==> config.mk <==
export PLATFORM = asap7
export DESIGN_NAME = stream_demultiplexer_flat
export DESIGN_NICKNAME = d
export VERILOG_FILES = /design/src/rtl/stream_demultiplexer_if.sv /design/src/rtl/stream_demultiplexer.sv /design/src/flat_wrapper.sv
export SDC_FILE = /design/constraint.sdc
export NUM_CORES = 1
export LEC_CHECK = 0
export BUFFER_PORTS_ARGS = -buffer_cell BUFx4_ASAP7_75t_R
export CORE_AREA = 1 1 6.6 6.8
export CORNER = TC
export DETAILED_ROUTE_END_ITERATION = 7
export DIE_AREA = 0 0 7.6 7.8
export PLACE_DENSITY = 0.69
export SLEW_MARGIN = 10
export SYNTH_ARGS = -nofsm -noshare
export SYNTH_HDL_FRONTEND = slang
export SYNTH_SLANG_ARGS = --single-unit
export TNS_END_PERCENT = 1
==> constraint.sdc <==
# times in ps, capacitances in fF
create_clock -name clk -period 270 [get_ports clk]
set_clock_uncertainty 10 [all_clocks]
set_input_delay 13.5 -clock clk [delete_from_list [all_inputs] [get_ports clk]]
set_output_delay 13.5 -clock clk [all_outputs]
set_load 5 [all_outputs]
==> src/rtl/stream_demultiplexer_if.sv <==
// Handshake bundle for the 1-to-n stream demultiplexer: one producer port, n packed consumer channels.
// The master side is the producer/consumer environment and the slave side is the demultiplexer.
interface stream_demultiplexer_if #(
  parameter int n = 4,
  parameter int m = 4
);
  localparam int SW = (n > 1) ? $clog2(n) : 1;

  logic [m-1:0]   in_data;
  logic [SW-1:0]  in_sel;
  logic           in_valid;
  logic           in_ready;
  logic [n*m-1:0] out;
  logic [n-1:0]   out_valid;
  logic [n-1:0]   out_ready;
  logic           drop;

  modport master (
    output in_data, in_sel, in_valid, out_ready,
    input  in_ready, out, out_valid, drop
  );

  modport slave (
    input  in_data, in_sel, in_valid, out_ready,
    output in_ready, out, out_valid, drop
  );
endinterface

==> src/rtl/stream_demultiplexer.sv <==
// Registered 1-to-n demultiplexer: each accepted word lands in the one-entry buffer of the channel
// named by in_sel; an out-of-range select is swallowed and flagged one cycle later on drop.
module stream_demultiplexer #(
  parameter int n = 4,
  parameter int m = 4
) (
  input  logic                   clk,
  input  logic                   rst,
  stream_demultiplexer_if.slave  bus
);
  localparam int            SW    = (n > 1) ? $clog2(n) : 1;
  localparam logic [SW:0]   N_EXT = (SW+1)'(n);

  logic [n-1:0][m-1:0] data_q, data_d;
  logic [n-1:0]        full_q, full_d;
  logic                drop_q, drop_d;
  logic                sel_legal;
  logic                sel_full;
  logic                sel_rdy;
  logic                in_ready;
  logic                xfer;

  always_comb begin
    sel_legal = ({1'b0, bus.in_sel} < N_EXT);
    sel_full  = 1'b0;
    sel_rdy   = 1'b0;
    for (int k = 0; k < n; k++) begin
      if (bus.in_sel == SW'(k)) begin
        sel_full = full_q[k];
        sel_rdy  = bus.out_ready[k];
      end
    end

    // A draining channel frees its slot on the same edge, so it can take a new word right away.
    in_ready = !sel_legal || !sel_full || sel_rdy;
    xfer     = bus.in_valid && in_ready;

    data_d = data_q;
    full_d = full_q & ~bus.out_ready;
    for (int k = 0; k < n; k++) begin
      if (xfer && (bus.in_sel == SW'(k))) begin
        data_d[k] = bus.in_data;
        full_d[k] = 1'b1;
      end
    end

    drop_d = xfer && !sel_legal;
  end

  assign bus.in_ready  = in_ready;
  assign bus.out       = data_q;
  assign bus.out_valid = full_q;
  assign bus.drop      = drop_q;

  always_ff @(posedge clk) begin
    if (rst) begin
      data_q <= '0;
      full_q <= '0;
      drop_q <= 1'b0;
    end else begin
      data_q <= data_d;
      full_q <= full_d;
      drop_q <= drop_d;
    end
  end
endmodule
==> src/flat_wrapper.sv <==
// flat-port wrapper written by rule: the top's interface ports become plain ports
module stream_demultiplexer_flat 
#(
  parameter int n = 4,
  parameter int m = 4
)
  (clk, rst, bus_in_data, bus_in_sel, bus_in_valid, bus_out_ready, bus_in_ready, bus_out, bus_out_valid, bus_drop);
  stream_demultiplexer_if #(.n(n), .m(m)) bus_i ();
  input  logic clk;
  input  logic rst;
  input wire logic [$bits(bus_i.in_data)-1:0] bus_in_data;
  input wire logic [$bits(bus_i.in_sel)-1:0] bus_in_sel;
  input wire logic [$bits(bus_i.in_valid)-1:0] bus_in_valid;
  input wire logic [$bits(bus_i.out_ready)-1:0] bus_out_ready;
  output wire logic [$bits(bus_i.in_ready)-1:0] bus_in_ready;
  output wire logic [$bits(bus_i.out)-1:0] bus_out;
  output wire logic [$bits(bus_i.out_valid)-1:0] bus_out_valid;
  output wire logic [$bits(bus_i.drop)-1:0] bus_drop;
  assign bus_i.in_data = bus_in_data;
  assign bus_i.in_sel = bus_in_sel;
  assign bus_i.in_valid = bus_in_valid;
  assign bus_i.out_ready = bus_out_ready;
  assign bus_in_ready = bus_i.in_ready;
  assign bus_out = bus_i.out;
  assign bus_out_valid = bus_i.out_valid;
  assign bus_drop = bus_i.drop;
  stream_demultiplexer #(.n(n), .m(m)) u_core (.clk(clk), .rst(rst), .bus(bus_i));
endmodule
==> asap7_excerpts/config.mk <==
# Excerpt of asap7/config.mk
# The design's config.mk overrides what is set with ?=.
export DONT_USE_CELLS          = *x1p*_ASAP7* *xp*_ASAP7*
export DONT_USE_CELLS          += SDF* ICG*
export IO_PLACER_H             ?= M4
export IO_PLACER_V             ?= M5
export MIN_ROUTING_LAYER       ?= M2
export MIN_CLK_ROUTING_LAYER   ?= M4
export MAX_ROUTING_LAYER       ?= M7
==> asap7_excerpts/tech.lef <==
# Excerpt of asap7/lef/asap7_tech_1x_201209.lef
LAYER M1
  TYPE ROUTING ;
  DIRECTION VERTICAL ;
  PITCH 0.036 ;
  WIDTH 0.018 ;
END M1
LAYER M2
  TYPE ROUTING ;
  DIRECTION HORIZONTAL ;
  WIDTH 0.018 ;
  PITCH 0.045 0.036 ;
END M2
LAYER M3
  TYPE ROUTING ;
  DIRECTION VERTICAL ;
  PITCH 0.036 ;
  WIDTH 0.018 ;
END M3
LAYER M4
  TYPE ROUTING ;
  DIRECTION HORIZONTAL ;
  PITCH 0.048 ;
  WIDTH 0.024 ;
END M4
LAYER M5
  TYPE ROUTING ;
  DIRECTION VERTICAL ;
  PITCH 0.048 ;
  WIDTH 0.024 ;
END M5
LAYER M6
  TYPE ROUTING ;
  DIRECTION HORIZONTAL ;
  PITCH 0.064 ;
  WIDTH 0.032 ;
END M6
LAYER M7
  TYPE ROUTING ;
  DIRECTION VERTICAL ;
  PITCH 0.064 ;
  WIDTH 0.032 ;
  TYPE ROUTING ;
  DIRECTION VERTICAL ;
END M7
# Excerpt of asap7/lef/asap7sc7p5t_28_R_1x_220121a.lef
SITE asap7sc7p5t
  CLASS CORE ;
  SIZE 0.054 BY 0.270 ;
END asap7sc7p5t
==> asap7_excerpts/setRC.tcl <==
# Excerpt of asap7/setRC.tcl
# Resistance in kohm and capacitance in fF, per um of wire. Final timing uses extracted values instead.
set_layer_rc -layer M2 -resistance 4.62311E-02 -capacitance 1.84542E-01
set_layer_rc -layer M3 -resistance 3.63251E-02 -capacitance 1.53955E-01
set_layer_rc -layer M4 -resistance 2.03083E-02 -capacitance 1.89434E-01
set_layer_rc -layer M5 -resistance 1.93005E-02 -capacitance 1.71593E-01
set_layer_rc -layer M6 -resistance 1.18619E-02 -capacitance 1.76146E-01
set_layer_rc -layer M7 -resistance 1.25311E-02 -capacitance 1.47030E-01
set_wire_rc -signal -resistance 3.23151E-02 -capacitance 1.73323E-01
set_wire_rc -clock -resistance 5.13971E-02 -capacitance 1.44549E-01
==> asap7_excerpts/cells.lib <==
/* An excerpt, not the whole library; the values are those that the flow read. It holds, for a
   selection of cell families, the type with the most total area after synthesis of the first run.
   It also covers part of the worst setup path after synthesis of the first run. Some of that path's
   arcs have their delay table, with only the index points near the path's slews and loads. Further
   tables are examples, with their first few index points only. All files have the units and
   conditions of the first. Other cells, attributes and tables are omitted. */
/* asap7/lib/NLDM/asap7sc7p5t_AO_RVT_TT_nldm_211120.lib.gz */
library (asap7sc7p5t_AO_RVT_TT_nldm_211120) {
  delay_model : table_lookup;
  capacitive_load_unit (1,ff);
  leakage_power_unit : "1pW";
  time_unit : "1ps";
  voltage_unit : "1V";
  input_threshold_pct_fall : 50;
  input_threshold_pct_rise : 50;
  nom_temperature : 25;
  nom_voltage : 0.7;
  output_threshold_pct_fall : 50;
  output_threshold_pct_rise : 50;
  slew_lower_threshold_pct_fall : 10;
  slew_lower_threshold_pct_rise : 10;
  slew_upper_threshold_pct_fall : 90;
  slew_upper_threshold_pct_rise : 90;
  operating_conditions (PVT_0P7V_25C) {
    process : 1;
    temperature : 25;
    voltage : 0.7;
  }
  cell (AOI21x1_ASAP7_75t_R) {
    area : 0.11664;
    leakage_power () {
      value : 126.959;
    }
    pin (Y) {
      direction : output;
      function : "(!A1 * !B) + (!A2 * !B)";
      max_capacitance : 23.04;
    }
    pin (A1) {
      direction : input;
      capacitance : 1.11252;
    }
    pin (A2) {
      direction : input;
      capacitance : 0.963289;
    }
    pin (B) {
      direction : input;
      capacitance : 1.13437;
    }
  }
}
/* asap7/lib/NLDM/asap7sc7p5t_INVBUF_RVT_TT_nldm_220122.lib.gz */
library (asap7sc7p5t_INVBUF_RVT_TT_nldm_211120) {
  lu_table_template (delay_template_7x7_x1) {
    variable_1 : input_net_transition;
    variable_2 : total_output_net_capacitance;
  }
  cell (INVx2_ASAP7_75t_R) {
    area : 0.05832;
    pin (Y) {
      direction : output;
      function : "!A";
      max_capacitance : 92.16;
      timing () {
        related_pin : "A";
        timing_sense : negative_unate;
        timing_type : combinational;
        cell_fall (delay_template_7x7_x1) {
          index_1 ("5, 10, 20");
          index_2 ("1.44, 2.88");
          values ( \
            "5.72438, 8.12161", \
            "7.30973, 9.83937", \
            "9.59509, 12.9774" \
          );
        }
      }
    }
    pin (A) {
      direction : input;
      capacitance : 1.19281;
    }
  }
}
/* asap7/lib/NLDM/asap7sc7p5t_OA_RVT_TT_nldm_211120.lib.gz */
library (asap7sc7p5t_OA_RVT_TT_nldm_211120) {
  lu_table_template (delay_template_7x7_x1) {
    variable_1 : input_net_transition;
    variable_2 : total_output_net_capacitance;
  }
  cell (OA21x2_ASAP7_75t_R) {
    area : 0.10206;
    leakage_power () {
      value : 177.822;
    }
    pin (Y) {
      direction : output;
      function : "(A1 * B) + (A2 * B)";
      max_capacitance : 92.16;
    }
    pin (A1) {
      direction : input;
      capacitance : 0.554684;
    }
    pin (A2) {
      direction : input;
      capacitance : 0.584891;
    }
    pin (B) {
      direction : input;
      capacitance : 0.572654;
    }
  }
  cell (OAI21x1_ASAP7_75t_R) {
    area : 0.11664;
    pin (Y) {
      direction : output;
      function : "(!A1 * !A2) + (!B)";
      max_capacitance : 46.08;
      timing () {
        related_pin : "A1";
        timing_sense : negative_unate;
        timing_type : combinational;
        cell_rise (delay_template_7x7_x1) {
          index_1 ("20, 40");
          index_2 ("0.72, 1.44");
          values ( \
            "14.9952, 18.023", \
            "19.4931, 23.4895" \
          );
        }
      }
    }
    pin (A1) {
      direction : input;
      capacitance : 1.1124;
    }
    pin (A2) {
      direction : input;
      capacitance : 0.952497;
    }
    pin (B) {
      direction : input;
      capacitance : 1.25069;
    }
  }
}
/* asap7/lib/NLDM/asap7sc7p5t_SEQ_RVT_TT_nldm_220123.lib */
library (asap7sc7p5t_SEQ_RVT_TT_nldm_220123) {
  lu_table_template (delay_template_7x7) {
    variable_1 : input_net_transition;
    variable_2 : total_output_net_capacitance;
  }
  power_lut_template (passive_power_template_7x1) {
    variable_1 : input_transition_time;
  }
  cell (DFFHQNx1_ASAP7_75t_R) {
    area : 0.2916;
    leakage_power () {
      value : 229.737;
    }
    pin (QN) {
      direction : output;
      function : "IQN";
      max_capacitance : 46.08;
      timing () {
        related_pin : "CLK";
        timing_sense : non_unate;
        timing_type : rising_edge;
        cell_rise (delay_template_7x7) {
          index_1 ("5, 10");
          index_2 ("1.44, 2.88");
          values ( \
            "51.7585, 59.6949", \
            "53.4897, 61.4278" \
          );
        }
      }
    }
    pin (CLK) {
      direction : input;
      capacitance : 0.474736;
      internal_power () {
        when : "(!D * !QN)";
        fall_power (passive_power_template_7x1) {
          index_1 ("5, 10");
          values ( \
            "0.573837, 0.570405" \
          );
        }
      }
    }
    pin (D) {
      direction : input;
      capacitance : 0.558822;
    }
    ff (IQN,IQNN) {
      clocked_on : "CLK";
      next_state : "!D";
    }
  }
}
/* asap7/lib/NLDM/asap7sc7p5t_SIMPLE_RVT_TT_nldm_211120.lib.gz */
library (asap7sc7p5t_SIMPLE_RVT_TT_nldm_211120) {
  lu_table_template (delay_template_7x7_x1) {
    variable_1 : input_net_transition;
    variable_2 : total_output_net_capacitance;
  }
  cell (OR2x2_ASAP7_75t_R) {
    area : 0.08748;
    pin (Y) {
      direction : output;
      function : "(A) + (B)";
      max_capacitance : 92.16;
      timing () {
        related_pin : "A";
        timing_sense : positive_unate;
        timing_type : combinational;
        cell_rise (delay_template_7x7_x1) {
          index_1 ("20, 40, 80");
          index_2 ("1.44, 2.88");
          values ( \
            "23.8738, 27.2537", \
            "29.8404, 33.2585", \
            "38.0545, 41.5903" \
          );
        }
      }
    }
    pin (A) {
      direction : input;
      capacitance : 0.506717;
    }
    pin (B) {
      direction : input;
      capacitance : 0.520764;
    }
  }
  cell (OR4x2_ASAP7_75t_R) {
    area : 0.11664;
    pin (Y) {
      direction : output;
      function : "(A) + (B) + (C) + (D)";
      max_capacitance : 92.16;
      timing () {
        related_pin : "D";
        timing_sense : positive_unate;
        timing_type : combinational;
        cell_fall (delay_template_7x7_x1) {
          index_1 ("5, 10");
          index_2 ("2.88, 5.76, 11.52");
          values ( \
            "50.1401, 57.5439, 69.523", \
            "51.2015, 58.6112, 70.5957" \
          );
        }
      }
    }
    pin (A) {
      direction : input;
      capacitance : 0.594252;
    }
    pin (B) {
      direction : input;
      capacitance : 0.551577;
    }
    pin (C) {
      direction : input;
      capacitance : 0.548324;
    }
    pin (D) {
      direction : input;
      capacitance : 0.565738;
    }
  }
}
; ---- Use of the excerpt's cells after synthesis of the first run
[synth_cells_by_type]
columns = cell_type, n, area_um2
row1 = DFFHQNx1, 20, 5.832
row2 = AOI21x1, 11, 1.283
row3 = OA21x2, 11, 1.123
row4 = OAI21x1, 8, 0.933
row5 = OR2x2, 5, 0.437
row6 = OR4x2, 1, 0.117
row7 = INVx2, 1, 0.058
row8 = other types (12), 53, 3.645
row9 = total, 110, 13.428

; ---- Cell delays on the worst setup path before layout of the first run
; Ideal clock, no wire load.
[synth_path_start]
path_type = register to register
launch_clock_arrival_ps = 0.0
[synth_path_arcs]
columns = cell_type, pins, edges, input_slew_ps, fanout, load_fF, arc_delay_ps, out_arrival_ps
row1 = DFFHQNx1, CLK to QN, rise to rise, 0.0, 3, 1.71, 51.5, 51.5
row2 = OR2x2, A to Y, rise to rise, 27.1, 2, 1.76, 26.7, 78.2
row3 = INVx2, A to Y, rise to fall, 12.8, 2, 1.12, 7.3, 85.6
row4 = OR4x2, D to Y, fall to fall, 7.1, 4, 3.95, 53.3, 138.9
row5 = OAI21x1, A1 to Y, fall to rise, 26.4, 1, 0.56, 15.7, 154.6
[synth_capture]
arrival_ps = 154.6
t_required_ps = 238.8
setup_slack_ps = 84.2

==> results.cfg, run 1 <==
[status]
run_status = complete, no violations

[synthesis]
synth_compound_area_share_pct = 27.25
synth-warning-count = 1
syn_inst = 110
synth_comb_area_leader = compound AO/OA/AOI/OAI gates
synth-simple-area-share_pct = 18.78
yosysUniqueCellTypes = 19
synthArstFlopShare_pct = 0
synth_xor_area_share_pct = 0
synth_top_flop_cell = DFFHQNx1
netlist_area_sq_um = 13.43
synth_adder_area_share_pct = 0
synth_top_area_share_pct = 43.43
syn_area_per_cell_sq_um = 0.1221
synth.most_common_cell = INVx1
ys_ff_latch = 20
ys_seq_area_share_pct = 43.43
synth_commonest_cells = 24 x INVx1, 20 x DFFHQNx1, 11 x AOI21x1, 11 x OA21x2, 10 x OR3x1
synth_nets = 123
synth.area.top_cells = DFFHQNx1 43%, AOI21x1 9.6%, OA21x2 8.4%
yosysTopAreaCell = DFFHQNx1

[placed_design]
place_congestion = 0.4782
portBuffers = 33
place_hpwl_um = 203.2

[worst_setup_path]
slowest_stage = DFFHQNx1
cp-start-kind = flop
crit_buf_inv = 1
worst_path_most_repeated_cell = OR2x2
r2r_slack_ps = 67
crit_required_ps = 247
arrival_ps = 228
worstPathMaxFanout = 3
cp_slowest_stage_delay_ps = 61
path_class = flop to output port
cp_top_family = flip-flops
endpoint_kind = output port
crit_chain = OR2x2 > OR2x2 > AO21x1 > OA21x2 > BUFx4

[drt]
firstDrtPassIters = 3
drt-total-wl_um = 255
initialDrtViolationCount = 51
drc = 0
viasPerCell = 5.373
routedWlPerCell_um = 1.321
vias = 1037
ant_nets = 0

[grt]
grt_pass1_vias = 983
grt_pass1_wl_um = 409
grt_max_degree = 21
grt-ovfl-total = 0
grtUsageTotal_pct = 5.324

[job]
maxCapViolCount = 0

[timing]
final_max_slew_viol_count = 0
maxSlewHeadroom_pct = 81.04
worst_slew_pin_slew_ps = 60.67
max_freq_mhz = 3978
setup_viol = 0
finalCritPeriodShare_pct = 93.11
final.min_clock_period_ps = 251.4
hold_viol = 0
rsz0062_at_grt = false
setup_tns_ps = 0

[cells_and_area]
post-route-util_pct = 58.85
area_growth_pct = 38.22
fillers = 196
layout-drive-gt1-share_pct = 44.37
fin_nets = 166
diodes = 0

[die]
die_area_sq_um = 59.28
initial_utilization_pct = 42.58
die_h_um = 7.800
coreArea_sq_um = 31.54
num_rows = 21
die_w_um = 7.600
ios = 35

[cts]
clockBufferDepth = 2
root_buffer = BUFx2
cts.sinks = 20
clk_latency_ps = 45
htree_num_levels = 1
numCtsBuffers = 3
clkTransAtPathRegs_ps = 32
tritoncts = done
cts_resized = 0

[hold_path]
holdCritPathClass = input pin to flop

[power_and_ir_drop]
vdd_drop_max_v = 0.005655
power_density_nw_per_um2 = 9624
leakage_nw = 18.00
==> metal layers <==
layer  vias to the layer above  wire length, um  GRT usage, %
M7                           -                0             0
M6                           0                0             0
M5                           0               15         2.331
M4                          22               19         2.205
M3                          48              112         9.560
M2                         533              108         12.20
M1                         434                -             -
==> power breakdown <==
group	switching, mW	total [mW]	internal (mW)
Clock	0.0251	0.0368	0.0117
Combinational	0.0247	0.0457	0.0209
Sequential	0.00272	0.0962	0.0934
Total	0.0526	0.179	0.126
==> sequential cells by signal, indices dropped and copies added, names as in the netlist <==
name,count
u_core.bus.out,16
u_core.bus.out_valid,4
==> final cells by class <==
class	count	area (sq um)	share of cell area [%]
multi-input combinational	61	6.182	33.31
sequential	20	5.832	31.42
timing repair buffer	41	3.951	21.29
tap	42	1.225	6.599
inverter	25	1.108	5.970
clock buffer	3	0.2187	1.178
tie	1	0.04374	0.2357
==> cell usage in the layout (no fill, tap or decap), types with 2 or more instances in the layout <==
master	count
INVx1	24
AND2x2	2
NAND2x1	7
BUFx2	11
OAI21x1	8
OR3x1	10
OA21x2	11
AOI21x1	11
OA211x2	2
OR2x2	5
BUFx4	33
DFFHQNx1	20
==> kinds of logic (layout without fill, tap and decap cells) <==
logic type	count (synthesis)	in the layout
flops	20	20
other cells	1	1
compound gates	33	33
simple gates	28	28
buf+inv	28	69
==> metrics by stage <==
step / cell area [sq um] / worst slack (ps) / total power, mW / instances / hold slack, ps
finish: 18.56 / 18.62 / 0.1786 / 193 / 0.4626
global route: 18.56 / 12.17 / 0.1838 / 193 / 0.2826
CTS: 18.41 / 18.14 / 0.1785 / 191 / 0.6489
detailed placement: 17.76 / 73.84 / 0.1442 / 182 / 39.83
global placement: 17.76 / 76.48 / 0.1441 / 182 / 39.23
floorplan: 13.43 / 84.18 / 0.1282 / 110 / 18.94
==> worst paths after layout <==
check,startpoint,endpoint,cells after the start
setup / recovery,u_core.bus.out_valid[2],bus_in_ready,5
hold / removal,rst,u_core.bus.out_valid[2],3
setup reg to reg,u_core.bus.out_valid[0],u_core.bus.out[1],5
hold reg to reg,u_core.bus.out[0],u_core.bus.out[0],2
==> worst min-delay path, stage by stage <==
cell and delay [ps]:
BUFx2 13, BUFx4 34, AOI21x1 12
==> what timing repair did <==
| item | 4_1_cts | 5_1_grt |
|---|---|---|
| hold buffers | 6 | 2 |
| setup buffers | 0 | 0 |
| endpoints found under the hold margin | 7 | 4 |
No activity file was read; power rests on OpenSTA's default activity.
==> inputs of run 2 (changes only) <==
Settings changed: CTS_BUF_LIST from default to BUFx8_ASAP7_75t_R.
==> results.cfg, run 2 (synthesis results as in run 1) <==
[status]
run_status = complete, no violations

[cts]
cts_resized = 0
tritoncts = done
clkTransAtPathRegs_ps = 15
clk_latency_ps = 44
clockBufferDepth = 2
cts.sinks = 20
root_buffer = BUFx8
numCtsBuffers = 3
htree_num_levels = 1

[die]
num_rows = 21
die_area_sq_um = 59.28
die_w_um = 7.600
die_h_um = 7.800
coreArea_sq_um = 31.54
initial_utilization_pct = 42.58
ios = 35

[timing]
max_freq_mhz = 4083
hold_viol = 0
rsz0062_at_grt = false
final.min_clock_period_ps = 244.9
setup_tns_ps = 0
finalCritPeriodShare_pct = 90.71
maxSlewHeadroom_pct = 81.48
setup_viol = 0
worst_slew_pin_slew_ps = 59.27
final_max_slew_viol_count = 0

[grt]
grt-ovfl-total = 0
grtUsageTotal_pct = 5.605
grt_max_degree = 21
grt_pass1_wl_um = 421
grt_pass1_vias = 997

[cells_and_area]
post-route-util_pct = 58.90
diodes = 0
final_common_cell = BUFx4
area_growth_pct = 38.33
layout_common_cells = 33 x BUFx4, 24 x INVx1, 20 x DFFHQNx1
largest_reg_flops = 16
stdcell_area_sq_um = 18.57
layout-drive-gt1-share_pct = 42.86
fin_nets = 162

[worst_setup_path]
crit_buf_inv = 1
path_class = flop to output port
crit_required_ps = 247
endpoint_kind = output port
arrival_ps = 221
slowest_stage = DFFHQNx1
cp-start-kind = flop
cp_top_family = flip-flops
crit_chain = OR2x2 > OR2x2 > AO21x1 > OA21x2 > BUFx4
worstPathMaxFanout = 3
cp_slowest_stage_delay_ps = 56
worst_path_most_repeated_cell = OR2x2

[power_and_ir_drop]
p_switching_mw = 0.05351
power.sequential.fraction_pct = 47.2
swShare_pct = 25.94
vdd_drop_max_v = 0.006564
p_clk_share_pct = 31.1
power_mw = 0.2063
internal-power_mw = 0.1528
leakage_nw = 18.20
combPwrFrac_pct = 21.7
power_density_nw_per_um2 = 11110

[drt]
vias = 1025
routedWlPerCell_um = 1.376
initialDrtViolationCount = 46
drc = 0
ant_nets = 0
viasPerCell = 5.423
drt-total-wl_um = 260
firstDrtPassIters = 2

[hold_path]
holdCritPathClass = input pin to flop

[placed_design]
place_congestion = 0.4782
place_hpwl_um = 203.2
portBuffers = 33
placed_cell_area_sq_um = 17.76

[job]
maxCapViolCount = 0
[run 2: cell types whose count changed in the layout (fill, tap and decap cells not counted)]
cell and delta:
BUFx2 -7, BUFx8 +3
[run 2: final timing paths]
kind | startpoint | endpoint | cells past startpoint | slack (ps)
setup / recovery | u_core.bus.out_valid[2] | bus_in_ready | 5 | 25
hold reg to reg | u_core.bus.out[5] | u_core.bus.out[5] | 2 | 54
hold / removal | bus_in_sel[1] | u_core.bus.out[3] | 3 | 5
setup reg to reg | u_core.bus.out_valid[0] | u_core.bus.out[3] | 4 | 83
[run 2: repair_timing]
action / CTS / global route
endpoints found under the hold margin: 3 / 0
hold buffers: 4 / 0
setup buffers: 0 / 0
[run 2: routing by layer]
metal / vias up / GRT usage (%) / wire (um)
M7: - / 0 / 0
M6: 0 / 0 / 0
M5: 0 / 3.350 / 19
M4: 23 / 2.481 / 19
M3: 48 / 10.16 / 112
M2: 528 / 11.83 / 109
M1: 426 / - / -
[run 2: area by class of cell]
cell class                 count  area, sq um
fill                         192        12.96
multi-input combinational     61        6.182
sequential                    20        5.832
timing repair buffer          37        3.660
tap                           42        1.225
inverter                      25        1.108
clock buffer                   3       0.5249
tie                            1      0.04374
[run 2: worst register-to-register path, stage delays in order (launching register included)]
cell and delay, ps:
DFFHQNx1 57, OR2x2 28, INVx2 8, OR4x2 55, OAI21x1 17
[run 2: stage by stage]
| stage | hold slack (ps) | std cells | setup slack (ps) |
|---|---|---|---|
| after detailed placement | 39.83 | 182 | 73.84 |
| final | 5.307 | 189 | 25.09 |
| after global routing | 5.724 | 189 | 20.39 |
| after floorplan | 18.94 | 110 | 84.18 |
| after CTS | 4.802 | 189 | 24.38 |
| after global placement | 39.23 | 182 | 76.48 |
[run 2: power by group through the flow]
| stage | Sequential [mW] | Combinational [mW] | Clock, mW |
|---|---|---|---|
| after floorplan | 0.0996 | 0.0286 | 0 |
| after global placement | 0.0999 | 0.0442 | 0 |
| after detailed placement | 0.100 | 0.0443 | 0 |
| after CTS | 0.0974 | 0.0453 | 0.0647 |
| after global routing | 0.0975 | 0.0466 | 0.0679 |
| final | 0.0974 | 0.0449 | 0.0641 |
==> inputs of run 3 (changes only) <==
--- a/config.mk
+++ b/config.mk
@@ -6,11 +6,13 @@
 export NUM_CORES = 1
 export LEC_CHECK = 0
+export ABC_AREA = 1
 export BUFFER_PORTS_ARGS = -buffer_cell BUFx4_ASAP7_75t_R
-export CORE_AREA = 1 1 6.6 6.8
+export CORE_AREA = 1 1 10.2 5.9
 export CORNER = TC
 export CTS_BUF_LIST = BUFx8_ASAP7_75t_R
+export CTS_CLUSTER_DIAMETER = 8
 export DETAILED_ROUTE_END_ITERATION = 7
-export DIE_AREA = 0 0 7.6 7.8
-export PLACE_DENSITY = 0.69
+export DIE_AREA = 0 0 11.2 6.9
+export PLACE_DENSITY = 0.66
 export SLEW_MARGIN = 10
 export SYNTH_ARGS = -nofsm -noshare
==> constraint.sdc (replaced) <==
# times in ps, capacitances in fF
create_clock -name clk -period 270 [get_ports clk]
set_clock_uncertainty 10 [all_clocks]
set_input_delay 54 -clock clk [delete_from_list [all_inputs] [get_ports clk]]
set_output_delay 54 -clock clk [all_outputs]
set_load 5 [all_outputs]
==> results.cfg, run 3 <==
[synthesis]
synth_commonest_cells = 26 x INVx1, 21 x AOI21x1, 20 x DFFHQNx1
synth_top_area_share_pct = 31.65
synth.area.top_cells = DFFHQNx1 32%, NAND3x1 17%, AOI21x1 13%
syn_inst = 142
netlist_area_sq_um = 18.43
ys_ff_latch = 20
synth.most_common_cell = INVx1
syn_area_per_cell_sq_um = 0.1298
synth-warning-count = 1
yosysTopAreaCell = DFFHQNx1
ys_seq_area_share_pct = 31.65
synth_nets = 155
yosysUniqueCellTypes = 19
synthArstFlopShare_pct = 0
synth_top_flop_cell = DFFHQNx1

[timing]
hold_viol = 0
setup_tns_ps = 0
setup_ws_ps = 1.462
final.min_clock_period_ps = 268.5
final_max_slew_viol_count = 0
timing.hold.ws_ps = 33.26
max_freq_mhz = 3724
setup_viol = 0
rsz0062_at_grt = true
finalCritPeriodShare_pct = 99.46
worst_slew_pin_slew_ps = 72.46
maxSlewHeadroom_pct = 77.36

[die]
num_rows = 17
coreArea_sq_um = 41.89
ios = 35
die_area_sq_um = 77.28
die_w_um = 11.20
die_h_um = 6.900
initial_utilization_pct = 44.00

[cells_and_area]
post-route-util_pct = 56.84
fillers = 242
regArea_sq_um = 5.832
final_common_cell = BUFx4
diodes = 0
largest_reg_flops = 16
multi_input_area_sq_um = 10.02
stdcell_area_sq_um = 23.81
finalNonFillerCells = 216
area_growth_pct = 29.19
layout-drive-gt1-share_pct = 34.62
layout_common_cells = 32 x BUFx4, 26 x INVx1, 21 x AOI21x1
fin_nets = 196

[cts]
clkTransAtPathRegs_ps = 16
cts-hold-fix-buffers = 0
tritoncts = done
cts.sinks = 20
clockBufferDepth = 2
htree_num_levels = 1
root_buffer = BUFx8
clk_latency_ps = 45
numCtsBuffers = 3

[power_and_ir_drop]
leakage_nw = 22.91
vdd_drop_max_v = 0.002868
power_mw = 0.2251
power_density_nw_per_um2 = 9453

[drt]
viasPerCell = 5.722
routedWlPerCell_um = 1.481
firstDrtPassIters = 2
initialDrtViolationCount = 22
drc = 0
ant_nets = 0
drt-total-wl_um = 320
vias = 1236

[grt]
grt-ovfl-total = 0
grt_pass1_vias = 1247
grt_max_degree = 21
grt_pass1_wl_um = 551
grtUsageTotal_pct = 5.540

[placed_design]
place_congestion = 0.5055
placed_cell_area_sq_um = 22.54
portBuffers = 33
place_hpwl_um = 267.8
pre_cts_slack_ps = -3.196
placed_cells = 206

[worst_setup_path]
reg2reg_to = u_core.bus.out[10]
r2r_slack_ps = 14
crit_required_ps = 206
rr_startpoint = u_core.bus.out_valid[1]
endpoint_kind = output port
path_class = flop to output port
arrival_ps = 205
reg2regPathDepth = 9
cp-start-kind = flop
worstPathMaxFanout = 3

[hold_path]
holdCritPathClass = input pin to flop
holdPathEnd = u_core.bus.out_valid[2]
hold-path-cell-count = 3
min_from = bus_out_ready[2]

[status]
run_status = complete, no violations

[job]
maxCapViolCount = 0
## run 3: cell types whose count changed in the layout (fill, tap and decap cells not counted), moves of 4 or more
cell     change
AOI21x1     +10
BUFx3       +12
NAND3x1     +19
OA21x2      -11
BUFx6f       +4
OR3x1       -10
NOR3x1       +4
OAI21x1      +9
BUFx2        -4
NOR2x1       +5
## run 3: metal layers
layer  vias to the layer above  wire, um  global-route usage [%]
M1                         524         -                       -
M2                         637       135                   13.00
M3                          54       136                   9.448
M4                          21        29                   2.950
M5                           0        19                   1.915
M6                           0         0                       0
M7                           -         0                       0
## run 3: power by group
part	leakage [nW]	internal (mW)	switching (mW)
logic	17.5	0.0202	0.0329
clock network	0.955	0.0502	0.0283
registers	4.42	0.0923	0.00117
total	22.9	0.163	0.0624
## run 3: area by class of cell
cell class / instances / share of cell area [%]
well taps: 34 / 4.164
multi-input cells: 80 / 42.07
repair buffers: 48 / 20.58
flip-flops and latches: 20 / 24.49
inverters: 29 / 5.573
tie cells: 1 / 0.1837
clock buffers: 4 / 2.939
## run 3: kinds of logic (layout without fill, tap and decap cells)
kind of cell,after synthesis,after routing,share of synthesized area [%]
other,1,1,0.2373
and+or+nand+nor,42,42,30.30
AOI/OAI and AO/OA,38,38,24.05
buffers and inverters,41,81,13.77
DFF,20,20,31.65
## run 3: worst max-delay path, cell delays in order, from the launching register on
cell      delay (ps)
DFFHQNx1          63
NOR3x1            23
INVx1             14
NAND2x1           11
AOI21x1           22
BUFx6f            26
## run 3: worst max-delay path by stage
stage	cells past startpoint	to	from
after detailed placement	7	bus_in_ready	bus_in_sel[1]
final	5	bus_in_ready	u_core.bus.out_valid[1]
after floorplan	9	u_core.bus.out[0]	bus_in_sel[0]
after CTS	5	bus_in_ready	u_core.bus.out_valid[1]
after global placement	10	u_core.bus.out[10]	bus_in_sel[0]
after global routing	5	bus_in_ready	u_core.bus.out_valid[1]
## run 3: repair_timing
item	in CTS	in global routing
endpoints found under the setup margin	1	1
resized for setup	1	1
pin swaps	2	3
setup buffers	5	1
cloned	0	0
